### src/rtl/div_pkg.sv
// ---------------------------------------------------------------------------
// div_pkg : shared types and constants for the 32-bit restoring divider
// Rev 1.0
// ---------------------------------------------------------------------------
`default_nettype none

package div_pkg;

  localparam int WIDTH = 32;
  localparam int CNT_W = 5;
  localparam logic [WIDTH-1:0] DBZ_QUOT = 32'hFFFF_FFFF;

  typedef enum logic [1:0] {
    IDLE = 2'd0,
    RUN  = 2'd1,
    DONE = 2'd2
  } state_t;

endpackage : div_pkg

`default_nettype wire

### src/rtl/div_restoring32_sub.sv
// ---------------------------------------------------------------------------
// Sub : 32-bit ripple-borrow subtractor built from eight 4-bit borrow cells
// Rev 1.0
// ---------------------------------------------------------------------------
`default_nettype none

module Sub (
  input  logic [31:0] a,
  input  logic [31:0] b,
  input  logic        cin,
  output logic [31:0] diff,
  output logic        borrow
);

  logic [8:0] w_bc;

  assign w_bc[0] = cin;

  generate
    for (genvar i = 0; i < 8; i++) begin : g_cell
      logic [4:0] w_res;
      // Bit 4 of the 5-bit wrapped result is set exactly when a - b - bin < 0
      assign w_res = {1'b0, a[4*i+3:4*i]} - {1'b0, b[4*i+3:4*i]} - {4'b0000, w_bc[i]};
      assign diff[4*i+3:4*i] = w_res[3:0];
      assign w_bc[i+1]       = w_res[4];
    end
  endgenerate

  assign borrow = w_bc[8];

endmodule : Sub

`default_nettype wire

### src/rtl/div_restoring32.sv
// ---------------------------------------------------------------------------
// div_restoring32 : 32-bit unsigned restoring divider, one quotient bit/clock
// Rev 1.0
// ---------------------------------------------------------------------------
`default_nettype none

module div_restoring32
  import div_pkg::*;
(
  input  logic                 clk,
  input  logic                 rst_n,
  input  logic                 start,
  input  logic [WIDTH-1:0]     dividend,
  input  logic [WIDTH-1:0]     divisor,
  output logic                 ready,
  output logic                 valid,
  output logic [WIDTH-1:0]     quotient,
  output logic [WIDTH-1:0]     remainder,
  output logic                 div_by_zero
);

  state_t             r_state;
  logic [WIDTH-1:0]   r_q;
  logic [WIDTH-1:0]   r_d;
  logic [WIDTH-1:0]   r_r;
  logic [CNT_W-1:0]   r_cnt;
  logic               r_dbz;

  logic [WIDTH:0]     w_s;
  logic [WIDTH-1:0]   w_diff;
  logic               w_borrow;
  logic               w_accept;

  // The partial remainder's bit 32 is always zero after an iteration: a
  // rejected step implies S[32]=0, so only the low 32 bits are stored.
  assign w_s      = {r_r, r_q[WIDTH-1]};
  assign w_accept = w_s[WIDTH] | ~w_borrow;

  Sub u_sub (
    .a      (w_s[WIDTH-1:0]),
    .b      (r_d),
    .cin    (1'b0),
    .diff   (w_diff),
    .borrow (w_borrow)
  );

  always_ff @(posedge clk or negedge rst_n) begin
    if (!rst_n) begin
      r_state     <= IDLE;
      r_q         <= '0;
      r_d         <= '0;
      r_r         <= '0;
      r_cnt       <= '0;
      r_dbz       <= 1'b0;
      ready       <= 1'b1;
      valid       <= 1'b0;
      quotient    <= '0;
      remainder   <= '0;
      div_by_zero <= 1'b0;
    end else begin
      valid <= 1'b0;
      case (r_state)
        IDLE: begin
          if (start) begin
            r_q   <= dividend;
            r_d   <= divisor;
            r_r   <= '0;
            r_cnt <= CNT_W'(WIDTH - 1);
            ready <= 1'b0;
            if (divisor == '0) begin
              r_dbz   <= 1'b1;
              r_state <= DONE;
            end else begin
              r_dbz   <= 1'b0;
              r_state <= RUN;
            end
          end
        end
        RUN: begin
          if (w_accept) begin
            r_r <= w_diff;
            r_q <= {r_q[WIDTH-2:0], 1'b1};
          end else begin
            r_r <= w_s[WIDTH-1:0];
            r_q <= {r_q[WIDTH-2:0], 1'b0};
          end
          if (r_cnt == '0) begin
            r_state <= DONE;
          end else begin
            r_cnt <= r_cnt - 1'b1;
          end
        end
        DONE: begin
          // On divide-by-zero r_q still holds the untouched dividend
          quotient    <= r_dbz ? DBZ_QUOT : r_q;
          remainder   <= r_dbz ? r_q : r_r;
          div_by_zero <= r_dbz;
          valid       <= 1'b1;
          ready       <= 1'b1;
          r_state     <= IDLE;
        end
        default: begin
          ready   <= 1'b1;
          r_state <= IDLE;
        end
      endcase
    end
  end

endmodule : div_restoring32

`default_nettype wire

### config.mk
export PLATFORM = asap7
export DESIGN_NAME = div_restoring32
export DESIGN_NICKNAME = d
export VERILOG_FILES = /design/src/rtl/div_pkg.sv /design/src/rtl/div_restoring32_sub.sv /design/src/rtl/div_restoring32.sv
export SDC_FILE = /design/constraint.sdc
export NUM_CORES = 1
export LEC_CHECK = 0
export BUFFER_PORTS_ARGS = -buffer_cell BUFx2_ASAP7_75t_R
export CORE_MARGIN = 1
export CORE_UTILIZATION = 55
export CORNER = BC
export CTS_BUF_LIST = BUFx4_ASAP7_75t_R BUFx8_ASAP7_75t_R
export DETAILED_ROUTE_END_ITERATION = 12
export MAX_ROUTING_LAYER = M5
export PLACE_DENSITY = 0.78
export SYNTH_ARGS = -nofsm -noshare
export SYNTH_HDL_FRONTEND = slang
export SYNTH_SLANG_ARGS = --single-unit
### constraint.sdc
# times in ps, capacitances in fF
create_clock -name clk -period 1155 [get_ports clk]
set_input_delay 57.75 -clock clk [delete_from_list [all_inputs] [get_ports clk]]
set_output_delay 57.75 -clock clk [all_outputs]
set_load 0.5 [all_outputs]
==> run_results.csv, run 1 <==
group,metric,value,unit
outcome,status,"finished clean",
cts,path_clk_slew,17,ps
pwr,pwr-share-seq,34.5,%
detailed_routing,first_pass_iters,4,
setup_path,worstSetupStartpointType,"register",
cts,clk_path_buf_depth,2,
logic_synthesis,synth-seq-cells,171,
logic_synthesis,ys_async_sr_fraction,100,%
flow_run,max_cap_violations,0,
pwr,power.density,7060,nW/um^2
timing,hold_ws,1.44,ps
timing,period_needed,1011,ps
setup_path,path_common_cell,"FAx1",
place,hpwl,1860,microns
timing,worst_slew_pin_slew,222,ps
global_routing,grt_pass1_vias,8078,
timing,fin_tns_setup,0,ps
logic_synthesis,syn_area,130,sq um
pwr,peakVddDrop,2.46,mV
logic_synthesis,netlist_top_cells_count,"DFFASRHQNx1, INVx1, NAND2x1",
timing,timing.final.crit_share,87.5,%
cts,cts_tree,"built",
cts,postCtsSetupBuffers,0,
cts,clkSinkCount,171,
cts,clock_latency,60,ps
finish,antenna_cells,0,
detailed_routing,final_antenna_net_count,0,
setup_path,critPathMaxFanout,42,
logic_synthesis,yosysMostFrequentCell,"DFFASRHQNx1",
detailed_routing,wirelength_m2,950,microns
die,die-area,301,sq um
finish,drive_gt1_share,24.6,%
logic_synthesis,synth-compound-area-share,21.2,%
detailed_routing,num_vias,8959,
place,dpl_worst_slack,152,ps
global_routing,grt_pass1_wl,4160,microns
detailed_routing,m3_length,1220,microns
cts,clockRootBuffer,"BUFx4",
setup_path,cp_slowest_stage_delay,61,ps
detailed_routing,avgViaCountPerCell,7.08,
global_routing,grt_overflow_total,0,
timing,finalWorstSetupSlack,144,ps
die,die_y,17.4,microns
setup_path,required,1198,ps
cts,ctsHoldBuffers,0,
setup_path,worstSetupPathType,"reg2reg",
detailed_routing,drc,0,
min_path,hp-class,"in2async",
timing,fmaxAchievable,990,MHz
pwr,swShare,42.5,%
logic_synthesis,synth-adder-area-share,5.03,%
setup_path,crit_slowest_cell,"DFFASRHQNx1",
pwr,intPower,613,uW
detailed_routing,wl_m4,323,microns
setup_path,cp-end-kind,"register",
detailed_routing,drtIter0Drc,399,
finish,stdcell_count,1265,
detailed_routing,totalWireLength,2570,microns
global_routing,grt_max_degree,69,
timing,drv_slew,0,
die,ioPinCount,134,
pwr,clkPwrFrac,15.4,%
logic_synthesis,synth_xor_area_share,1.24,%
timing,max-slew-margin-rel,30.6,%
pwr,switchingPower,453,uW
place,gp_congestion,0.607,
logic_synthesis,synth.area.top_cells,"DFFASRHQNx1, NAND2x1, AOI21x1",
logic_synthesis,yosys.area.top_type_share,50.0,%
timing,hold_violations,0,
timing,skew,5.16,ps
logic_synthesis,synth_warnings,1,
detailed_routing,routedWlPerCell,2.03,microns
place,dp_cells,1233,
logic_synthesis,ys.flop_type,"DFFASRHQNx1",
place,buffer_ports.inserted,133,
pwr,pwr-share-comb,50.0,%
logic_synthesis,avgSynthCellArea,0.149,sq um
logic_synthesis,yosysUniqueCellTypes,33,
global_routing,grt_use_total,13.7,%
timing,setup_viol,0,
die,core,231,sq um
die,die_w,17.4,microns
setup_path,arrival,1054,ps
cts,numCtsBuffers,17,
die,row_count,56,
logic_synthesis,seq_area_frac_synth,50.0,%
finish,nNetsFinal,1230,
logic_synthesis,synth_largest_area_cell,"DFFASRHQNx1",
logic_synthesis,synthesis.instances,869,
logic_synthesis,synth_comb_area_leader,"compound AO/OA/AOI/OAI gates",
die,initial_core_util,56.2,%
timing,rsz0062_at_grt,"no",
cts,htreeDepth,4,
logic_synthesis,synthSimpleGateAreaFrac,14.4,%
cts,post_cts_resize_count,0,
pwr,p_leak,0.0722,uW
finish,area_delta_synth_final,16.4,%
critical path, delay by kind of cell, from the launching register on:
family,cells,cell delay [ps]
adders and majority gates,29,611
buffers and inverters,15,218
DFF,1,61
AOI/OAI and AO/OA,3,46
and+or+nand+nor,2,34
cell usage in the layout, fill, tap and decap left out, types with 2 or more instances in the layout:
cell type / instances
INVx1: 124
OR4x1: 6
OAI21x1: 12
NOR2x1: 28
FAx1: 23
BUFx4: 2
AO32x1: 26
OA21x2: 5
INVx3: 5
OR3x1: 10
OA211x2: 63
AOI21x1: 66
INVx2: 8
TIEHIx1: 171
XNOR2x2: 7
BUFx2: 132
AND3x1: 51
NAND2x1: 99
AO221x1: 7
DFFASRHQNx1: 171
BUFx3: 7
BUFx8: 17
OR5x1: 2
XOR2x2: 3
MAJx2: 14
AND2x2: 9
NAND2x2: 2
BUFx16f: 2
AND5x1: 2
AO21x1: 68
INVx5: 4
per-stage QoR:
| step | power [uW] | utilization [%] | instance area, sq um |
|---|---|---|---|
| floorplan | 855 | - | 137 |
| global placement | 893 | 63.1 | 146 |
| detailed placement | 903 | 63.4 | 147 |
| CTS | 1060 | 65.4 | 151 |
| global route | 1100 | 65.4 | 151 |
| finish | 1070 | 65.4 | 151 |
power by group through the flow:
stage | Combinational (uW) | Clock (uW) | Sequential [uW]
after floorplan | 498 | 0 | 358
after global placement | 522 | 0 | 371
after detailed placement | 531 | 0 | 372
after CTS | 532 | 165 | 368
after global routing | 558 | 172 | 373
final | 533 | 164 | 368
kinds of logic after synthesis:
family / Yosys count
AO/OA/AOI/OAI: 251
AND/OR/NAND/NOR: 210
buffers and inverters: 189
flip-flops: 171
adder cells (fa/ha/maj): 37
XOR/XNOR: 10
other: 1
state kept, by name (all words and copies together) (netlist names):
signal,cells
r_d,32
r_r,32
r_q,32
div_by_zero,1
quotient,32
r_dbz,1
valid,1
ready,1
remainder,32
r_state,2
r_cnt,5
worst paths after layout:
check | from | to | slack, ps | cells past startpoint
worst max-delay path | r_q[31] | r_r[7] | 144 | 49
worst min-delay path | rst_n | r_d[29] | 1 | 1
worst max register to register | r_q[31] | r_r[7] | 144 | 49
worst min register to register | r_cnt[4] | r_cnt[4] | 39 | 1
max in group asynchronous | rst_n | quotient[16] | 1003 | 3
min in group clk | divisor[9] | r_d[9] | 10 | 2
per-layer routing:
| layer | share of wire (%) | track usage [%] | up-vias |
|---|---|---|---|
| M5 | 3.2 | 2.77 | 0 |
| M7 | 0 | - | - |
| M2 | 37 | 27.4 | 4931 |
| M4 | 13 | 2.39 | 84 |
| M1 | - | - | 3240 |
| M3 | 47 | 19.7 | 704 |
| M6 | 0 | - | 0 |
area by class of cell:
class | count | area (sq um)
timing repair buffer | 141 | 10.9
tap | 112 | 3.27
clock inverter | 13 | 1.33
clock buffer | 19 | 3.18
fill | 1285 | 80.0
inverter | 130 | 5.77
multi-input combinational | 508 | 54.3
tie | 171 | 7.48
sequential | 171 | 64.8
(Power assumes the default switching activity.)
==> run 2: changes to the inputs <==
--- a/config.mk
+++ b/config.mk
@@ -13,6 +13,7 @@
 export DETAILED_ROUTE_END_ITERATION = 12
 export MAX_ROUTING_LAYER = M5
 export PLACE_DENSITY = 0.78
+export RECOVER_POWER = 100
 export SYNTH_ARGS = -nofsm -noshare
 export SYNTH_HDL_FRONTEND = slang
 export SYNTH_SLANG_ARGS = --single-unit
==> run 2 against run 1 <==
Compared with the run above: register-to-register slack worse by 22 ps; non-clock buffer count did not move; flip-flop and latch count did not move; fmax fell by 2.2%; critical endpoint unchanged; global-route usage is the same; power grew 0.57%; the flow now finishes with violations (capacitance limit); final cell count stayed put; largest cell class unchanged; via count is 0.67% higher; wire length hardly changed; die area did not move.
==> run_results.csv, run 2 (synthesis results as in run 1) <==
group,metric,value,unit
outcome,status,"complete, but fails checks",
outcome,violations,"capacitance limit",
timing,finalWorstSetupSlack,122,ps
finish,final_cell_mix,"DFFASRHQNx1, TIEHIx1, BUFx2, INVx1, NAND2x1",
setup_path,r2r_slack,122,ps
global_routing,grt_pass1_vias,8078,
timing,hold_ws,9.25,ps
min_path,hp-class,"in2reg",
cts,clockRootBuffer,"BUFx4",
timing,period_needed,1033,ps
setup_path,cp-end-kind,"register",
timing,hold_violations,0,
pwr,swShare,42.3,%
cts,path_clk_slew,18,ps
finish,nNetsFinal,1230,
cts,ctsHoldBuffers,0,
global_routing,grt_pass1_wl,4160,microns
pwr,power.density,7130,nW/um^2
timing,rsz0062_at_grt,"no",
timing,worst_slew_pin_slew,315,ps
detailed_routing,first_pass_iters,4,
cts,postCtsSetupBuffers,0,
cts,clock_latency,60,ps
setup_path,crit_slowest_cell,"DFFASRHQNx1",
pwr,pwr-share-comb,50.3,%
setup_path,cp_slowest_stage_delay,62,ps
finish,antenna_cells,0,
place,dpl_worst_slack,152,ps
detailed_routing,avgViaCountPerCell,7.13,
setup_path,path_common_cell,"FAx1",
pwr,p_total,1070,uW
timing,drv_slew,0,
pwr,peakVddDrop,2.45,mV
cts,numCtsBuffers,17,
finish,nFillCells,1297,
pwr,p_leak,0.0714,uW
timing,skew,5.42,ps
global_routing,grt_max_degree,69,
pwr,clkPwrFrac,15.3,%
finish,area_delta_synth_final,15.9,%
detailed_routing,routedWlPerCell,2.03,microns
detailed_routing,num_vias,9019,
setup_path,arrival,1077,ps
place,hpwl,1860,microns
timing,timing.final.crit_share,89.4,%
timing,max-slew-margin-rel,1.69,%
timing,fin_tns_setup,0,ps
detailed_routing,m3_length,1220,microns
place,buffer_ports.inserted,133,
die,ioPinCount,134,
cts,post_cts_resize_count,0,
place,gp_congestion,0.607,
detailed_routing,drc,0,
setup_path,critPathMaxFanout,42,
setup_path,worstSetupPathType,"reg2reg",
pwr,intPower,619,uW
detailed_routing,final_antenna_net_count,0,
die,die_w,17.4,microns
finish,drive_gt1_share,24.3,%
timing,fmaxAchievable,968,MHz
cts,clk_path_buf_depth,2,
setup_path,required,1199,ps
detailed_routing,wl_m4,303,microns
cts,htreeDepth,4,
cts,clkSinkCount,171,
pwr,pwr-share-seq,34.4,%
global_routing,grt_overflow_total,0,
die,die-area,301,sq um
flow_run,max_cap_violations,1,
die,initial_core_util,56.2,%
detailed_routing,totalWireLength,2570,microns
detailed_routing,drtIter0Drc,399,
setup_path,worstSetupStartpointType,"register",
die,row_count,56,
die,core,231,sq um
global_routing,grt_use_total,13.7,%
die,die_y,17.4,microns
pwr,switchingPower,454,uW
detailed_routing,wirelength_m2,970,microns
cts,cts_tree,"built",
timing,setup_viol,0,
## run 2: changes by cell type in the layout (fill, tap and decap cells not counted)
cell     before  now
BUFx16f       2    0
INVx1       124  127
INVx2         8    5
AO21x2        1    0
BUFx3         7    1
AO21x1       68   69
BUFx2       132  140
## run 2: through the flow
stage	instance area, sq um	cells	utilization [%]
finish	150	1265	65.1
global route	150	1265	65.1
CTS	151	1265	65.4
detailed placement	147	1233	63.4
global placement	146	1231	63.1
floorplan	137	1039	-
## run 2: area by class of cell
type	instances	area, sq um	area share (%)
timing repair buffer	141	10.3	6.84
clock buffer	19	3.18	2.11
multi-input combinational	508	54.3	36.1
inverter	130	5.73	3.81
clock inverter	13	1.33	0.882
tap	112	3.27	2.17
sequential	171	64.8	43.1
tie	171	7.48	4.97
## run 2: per-layer routing
layer  global-route usage (%)  part of all wire [%]  vias up
M7                          -                     0        -
M5                       2.77                   3.2        0
M3                       19.7                    47      673
M2                       27.4                    38     5023
M1                          -                     -     3240
M6                          -                     0        0
M4                       2.39                    12       83
## run 2: critical path, delay by kind of cell, from the launching register on
kind	cells	cell delay (ps)
and+or+nand+nor	2	36
DFF	1	62
AOI/OAI and AO/OA	3	46
adders and majority gates	29	611
buffers and inverters	15	236
## run 2: worst paths after layout
kind / start / endpoint / depth (start not counted)
hold reg to reg: r_cnt[4] / r_cnt[4] / 1
setup / recovery: r_q[31] / r_r[7] / 49
setup reg to reg: r_q[31] / r_r[7] / 49
min in group asynchronous: rst_n / r_d[29] / 1
max in group asynchronous: rst_n / r_r[24] / 3
hold / removal: divisor[9] / r_d[9] / 2
## run 2: power groups by stage
stage	clock (uW)	combinational [uW]	sequential, uW
after floorplan	0	498	358
after global placement	0	522	371
after detailed placement	0	531	372
after CTS	165	532	368
after global routing	172	563	373
final	165	539	369
==> run 3: changes to the inputs <==
--- a/config.mk
+++ b/config.mk
@@ -16,4 +16,6 @@
 export RECOVER_POWER = 100
 export SYNTH_ARGS = -nofsm -noshare
 export SYNTH_HDL_FRONTEND = slang
+export SYNTH_HIERARCHICAL = 1
+export SYNTH_MINIMUM_KEEP_SIZE = 0
 export SYNTH_SLANG_ARGS = --single-unit
==> run 3 against run 2 <==
Compared with the run above: sequential share of layout area shrank 1.1 points; final cell count increased by 5.3%; die area up 2.5%; sequential power grew 25%; count of clock-buffer cells in the layout decreased by 1; the flow finishes with violations (capacitance limit, slew limit); first-iteration DRC count shrank 15%; register-to-register slack better by 27 ps; clock skew decreased by 0.66 ps; power is 31% higher; core utilization fell by 0.38 points; global-route usage about the same; wire length grew 1.2%.
==> run_results.csv, run 3 <==
group,metric,value,unit
die,die-area,309,sq um
logic_synthesis,seq_area_frac_synth,48.6,%
place,hpwl,1840,microns
setup_path,crit_slowest_cell,"NAND2x2",
pwr,clkPwrFrac,11.9,%
logic_synthesis,synth-seq-cells,171,
timing,period_needed,1006,ps
die,row_count,57,
place,dpl_worst_slack,168,ps
cts,path_clk_slew,16,ps
setup_path,arrival,1051,ps
place,gp_congestion,0.601,
logic_synthesis,ys.flop_type,"DFFASRHQNx1",
detailed_routing,first_pass_iters,4,
global_routing,grt_overflow_total,0,
die,initial_core_util,55.9,%
detailed_routing,num_vias,9168,
pwr,swShare,40.1,%
detailed_routing,avgViaCountPerCell,6.88,
place,placed_area,150,sq um
outcome,violations,"capacitance limit, slew limit",
finish,nFillCells,1332,
die,ioPinCount,134,
pwr,switchingPower,566,uW
logic_synthesis,yosys.area.top_type_share,48.6,%
setup_path,required,1199,ps
detailed_routing,routedWlPerCell,1.95,microns
logic_synthesis,synth_warnings,33,
timing,max-slew-margin-rel,-51.5,%
cts,numCtsBuffers,17,
detailed_routing,final_antenna_net_count,0,
logic_synthesis,synthesis.instances,944,
logic_synthesis,synth_largest_area_cell,"DFFASRHQNx1",
timing,rsz0062_at_grt,"no",
pwr,p_leak,0.0732,uW
detailed_routing,wl_m4,319,microns
finish,final_area,154,sq um
timing,worst_slew_pin_slew,485,ps
outcome,status,"complete, but fails checks",
finish,area_delta_synth_final,15.7,%
finish,final_cell_mix,"INVx1, DFFASRHQNx1, TIEHIx1, BUFx2, AO21x1",
finish,seqCellArea,64.8,sq um
flow_run,max_cap_violations,5,
pwr,peakVddDrop,2.83,mV
pwr,intPower,843,uW
pwr,pwr-share-seq,32.8,%
die,die_w,17.6,microns
cts,postCtsSetupBuffers,0,
place,buffer_ports.inserted,133,
detailed_routing,wirelength_m2,973,microns
finish,multiInputGateArea,55.4,sq um
timing,fmaxAchievable,994,MHz
cts,post_cts_resize_count,0,
pwr,power.density,9130,nW/um^2
logic_synthesis,avgSynthCellArea,0.141,sq um
finish,nNetsFinal,1294,
logic_synthesis,netlist_top_cells_count,"INVx1, DFFASRHQNx1, AO21x1",
timing,finalWorstSetupSlack,149,ps
cts,clkSinkCount,171,
setup_path,critPathMaxFanout,64,
finish,drive_gt1_share,25.4,%
global_routing,grt_pass1_vias,8393,
timing,hold_violations,0,
logic_synthesis,yosysMostFrequentCell,"INVx1",
setup_path,cp_slowest_stage_delay,59,ps
setup_path,cp-end-kind,"register",
timing,fin_tns_setup,0,ps
pwr,pwr-share-comb,55.3,%
timing,drv_slew,373,
cts,clockRootBuffer,"BUFx4",
cts,htreeDepth,4,
finish,final_common_cell,"INVx1",
die,die_y,17.6,microns
detailed_routing,drc,0,
cts,clk_path_buf_depth,2,
detailed_routing,m3_length,1240,microns
logic_synthesis,yosysUniqueCellTypes,34,
cts,clock_latency,60,ps
timing,skew,4.75,ps
setup_path,worstSetupPathType,"reg2reg",
finish,antenna_cells,0,
global_routing,grt_use_total,13.7,%
cts,ctsHoldBuffers,0,
logic_synthesis,synth.area.top_cells,"DFFASRHQNx1, AO21x1, INVx1",
cts,cts_tree,"built",
timing,setup_viol,0,
global_routing,grt_max_degree,105,
logic_synthesis,ys_async_sr_fraction,100,%
global_routing,grt_pass1_wl,4210,microns
detailed_routing,totalWireLength,2600,microns
setup_path,worstSetupStartpointType,"register",
timing,timing.final.crit_share,87.1,%
detailed_routing,drtIter0Drc,339,
min_path,hp-class,"in2reg",
die,core,239,sq um
logic_synthesis,syn_area,133,sq um
-- run 3: layout make-up --
cell class,instances,area share (%)
clock buffers,18,1.95
clock inverters,14,1.28
well taps,114,2.15
flip-flops and latches,171,42.0
repair buffers,135,6.38
multi-input cells,516,35.9
tie cells,172,4.87
inverters,192,5.51
-- run 3: power groups by stage --
stage	Clock, uW	Sequential (uW)	Combinational [uW]
floorplan	0	446	669
global placement	0	466	748
detailed placement	0	468	758
CTS	168	462	761
global route	174	469	815
finish	167	463	779
-- run 3: through the flow --
step	instances	hold WS, ps	power, uW	utilization (%)
2_1_floorplan	1114	32.0	1110	-
3_3_place_gp	1300	37.6	1210	62.7
3_5_place_dp	1300	38.0	1230	62.7
4_1_cts	1332	20.3	1390	64.8
5_1_grt	1332	18.3	1460	64.7
6_report	1332	20.8	1410	64.7
-- run 3: routing by layer --
layer	up-vias	GRT usage (%)	share of wire, %
M1	3359	-	-
M3	700	19.8	47
M5	0	2.56	2.8
M6	0	-	0
M4	81	2.22	12
M2	5028	27.4	37
M7	-	-	0
-- run 3: kinds of logic (layout without fill, tap and decap cells) --
kind of cell / Yosys count / in the layout / synth area share [%]
AOI/OAI and AO/OA: 270 / 270 / 21.5
DFF: 171 / 171 / 48.6
and+or+nand+nor: 187 / 187 / 12.5
other: 2 / 172 / 0.0656
xor gates and xnor gates: 21 / 21 / 2.62
buffers and inverters: 255 / 359 / 9.84
adders and majority gates: 38 / 38 / 4.94
-- run 3: final timing paths --
check	from	endpoint	slack (ps)	depth (start not counted)
max	r_q[31]	r_r[5]	149	40
min	divisor[28]	r_d[28]	21	3
max reg2reg	r_q[31]	r_r[5]	149	40
min reg2reg	r_cnt[4]	r_cnt[4]	38	1
max in group asynchronous	rst_n	ready	863	2
min in group asynchronous	rst_n	quotient[10]	29	1
-- run 3: worst max-delay path, delay by kind of cell (launching register included) --
family                     cells  cell delay (ps)
AOI/OAI and AO/OA              2               34
buffers and inverters          4               51
DFF                            1               50
and+or+nand+nor                2               81
adders and majority gates     32              746
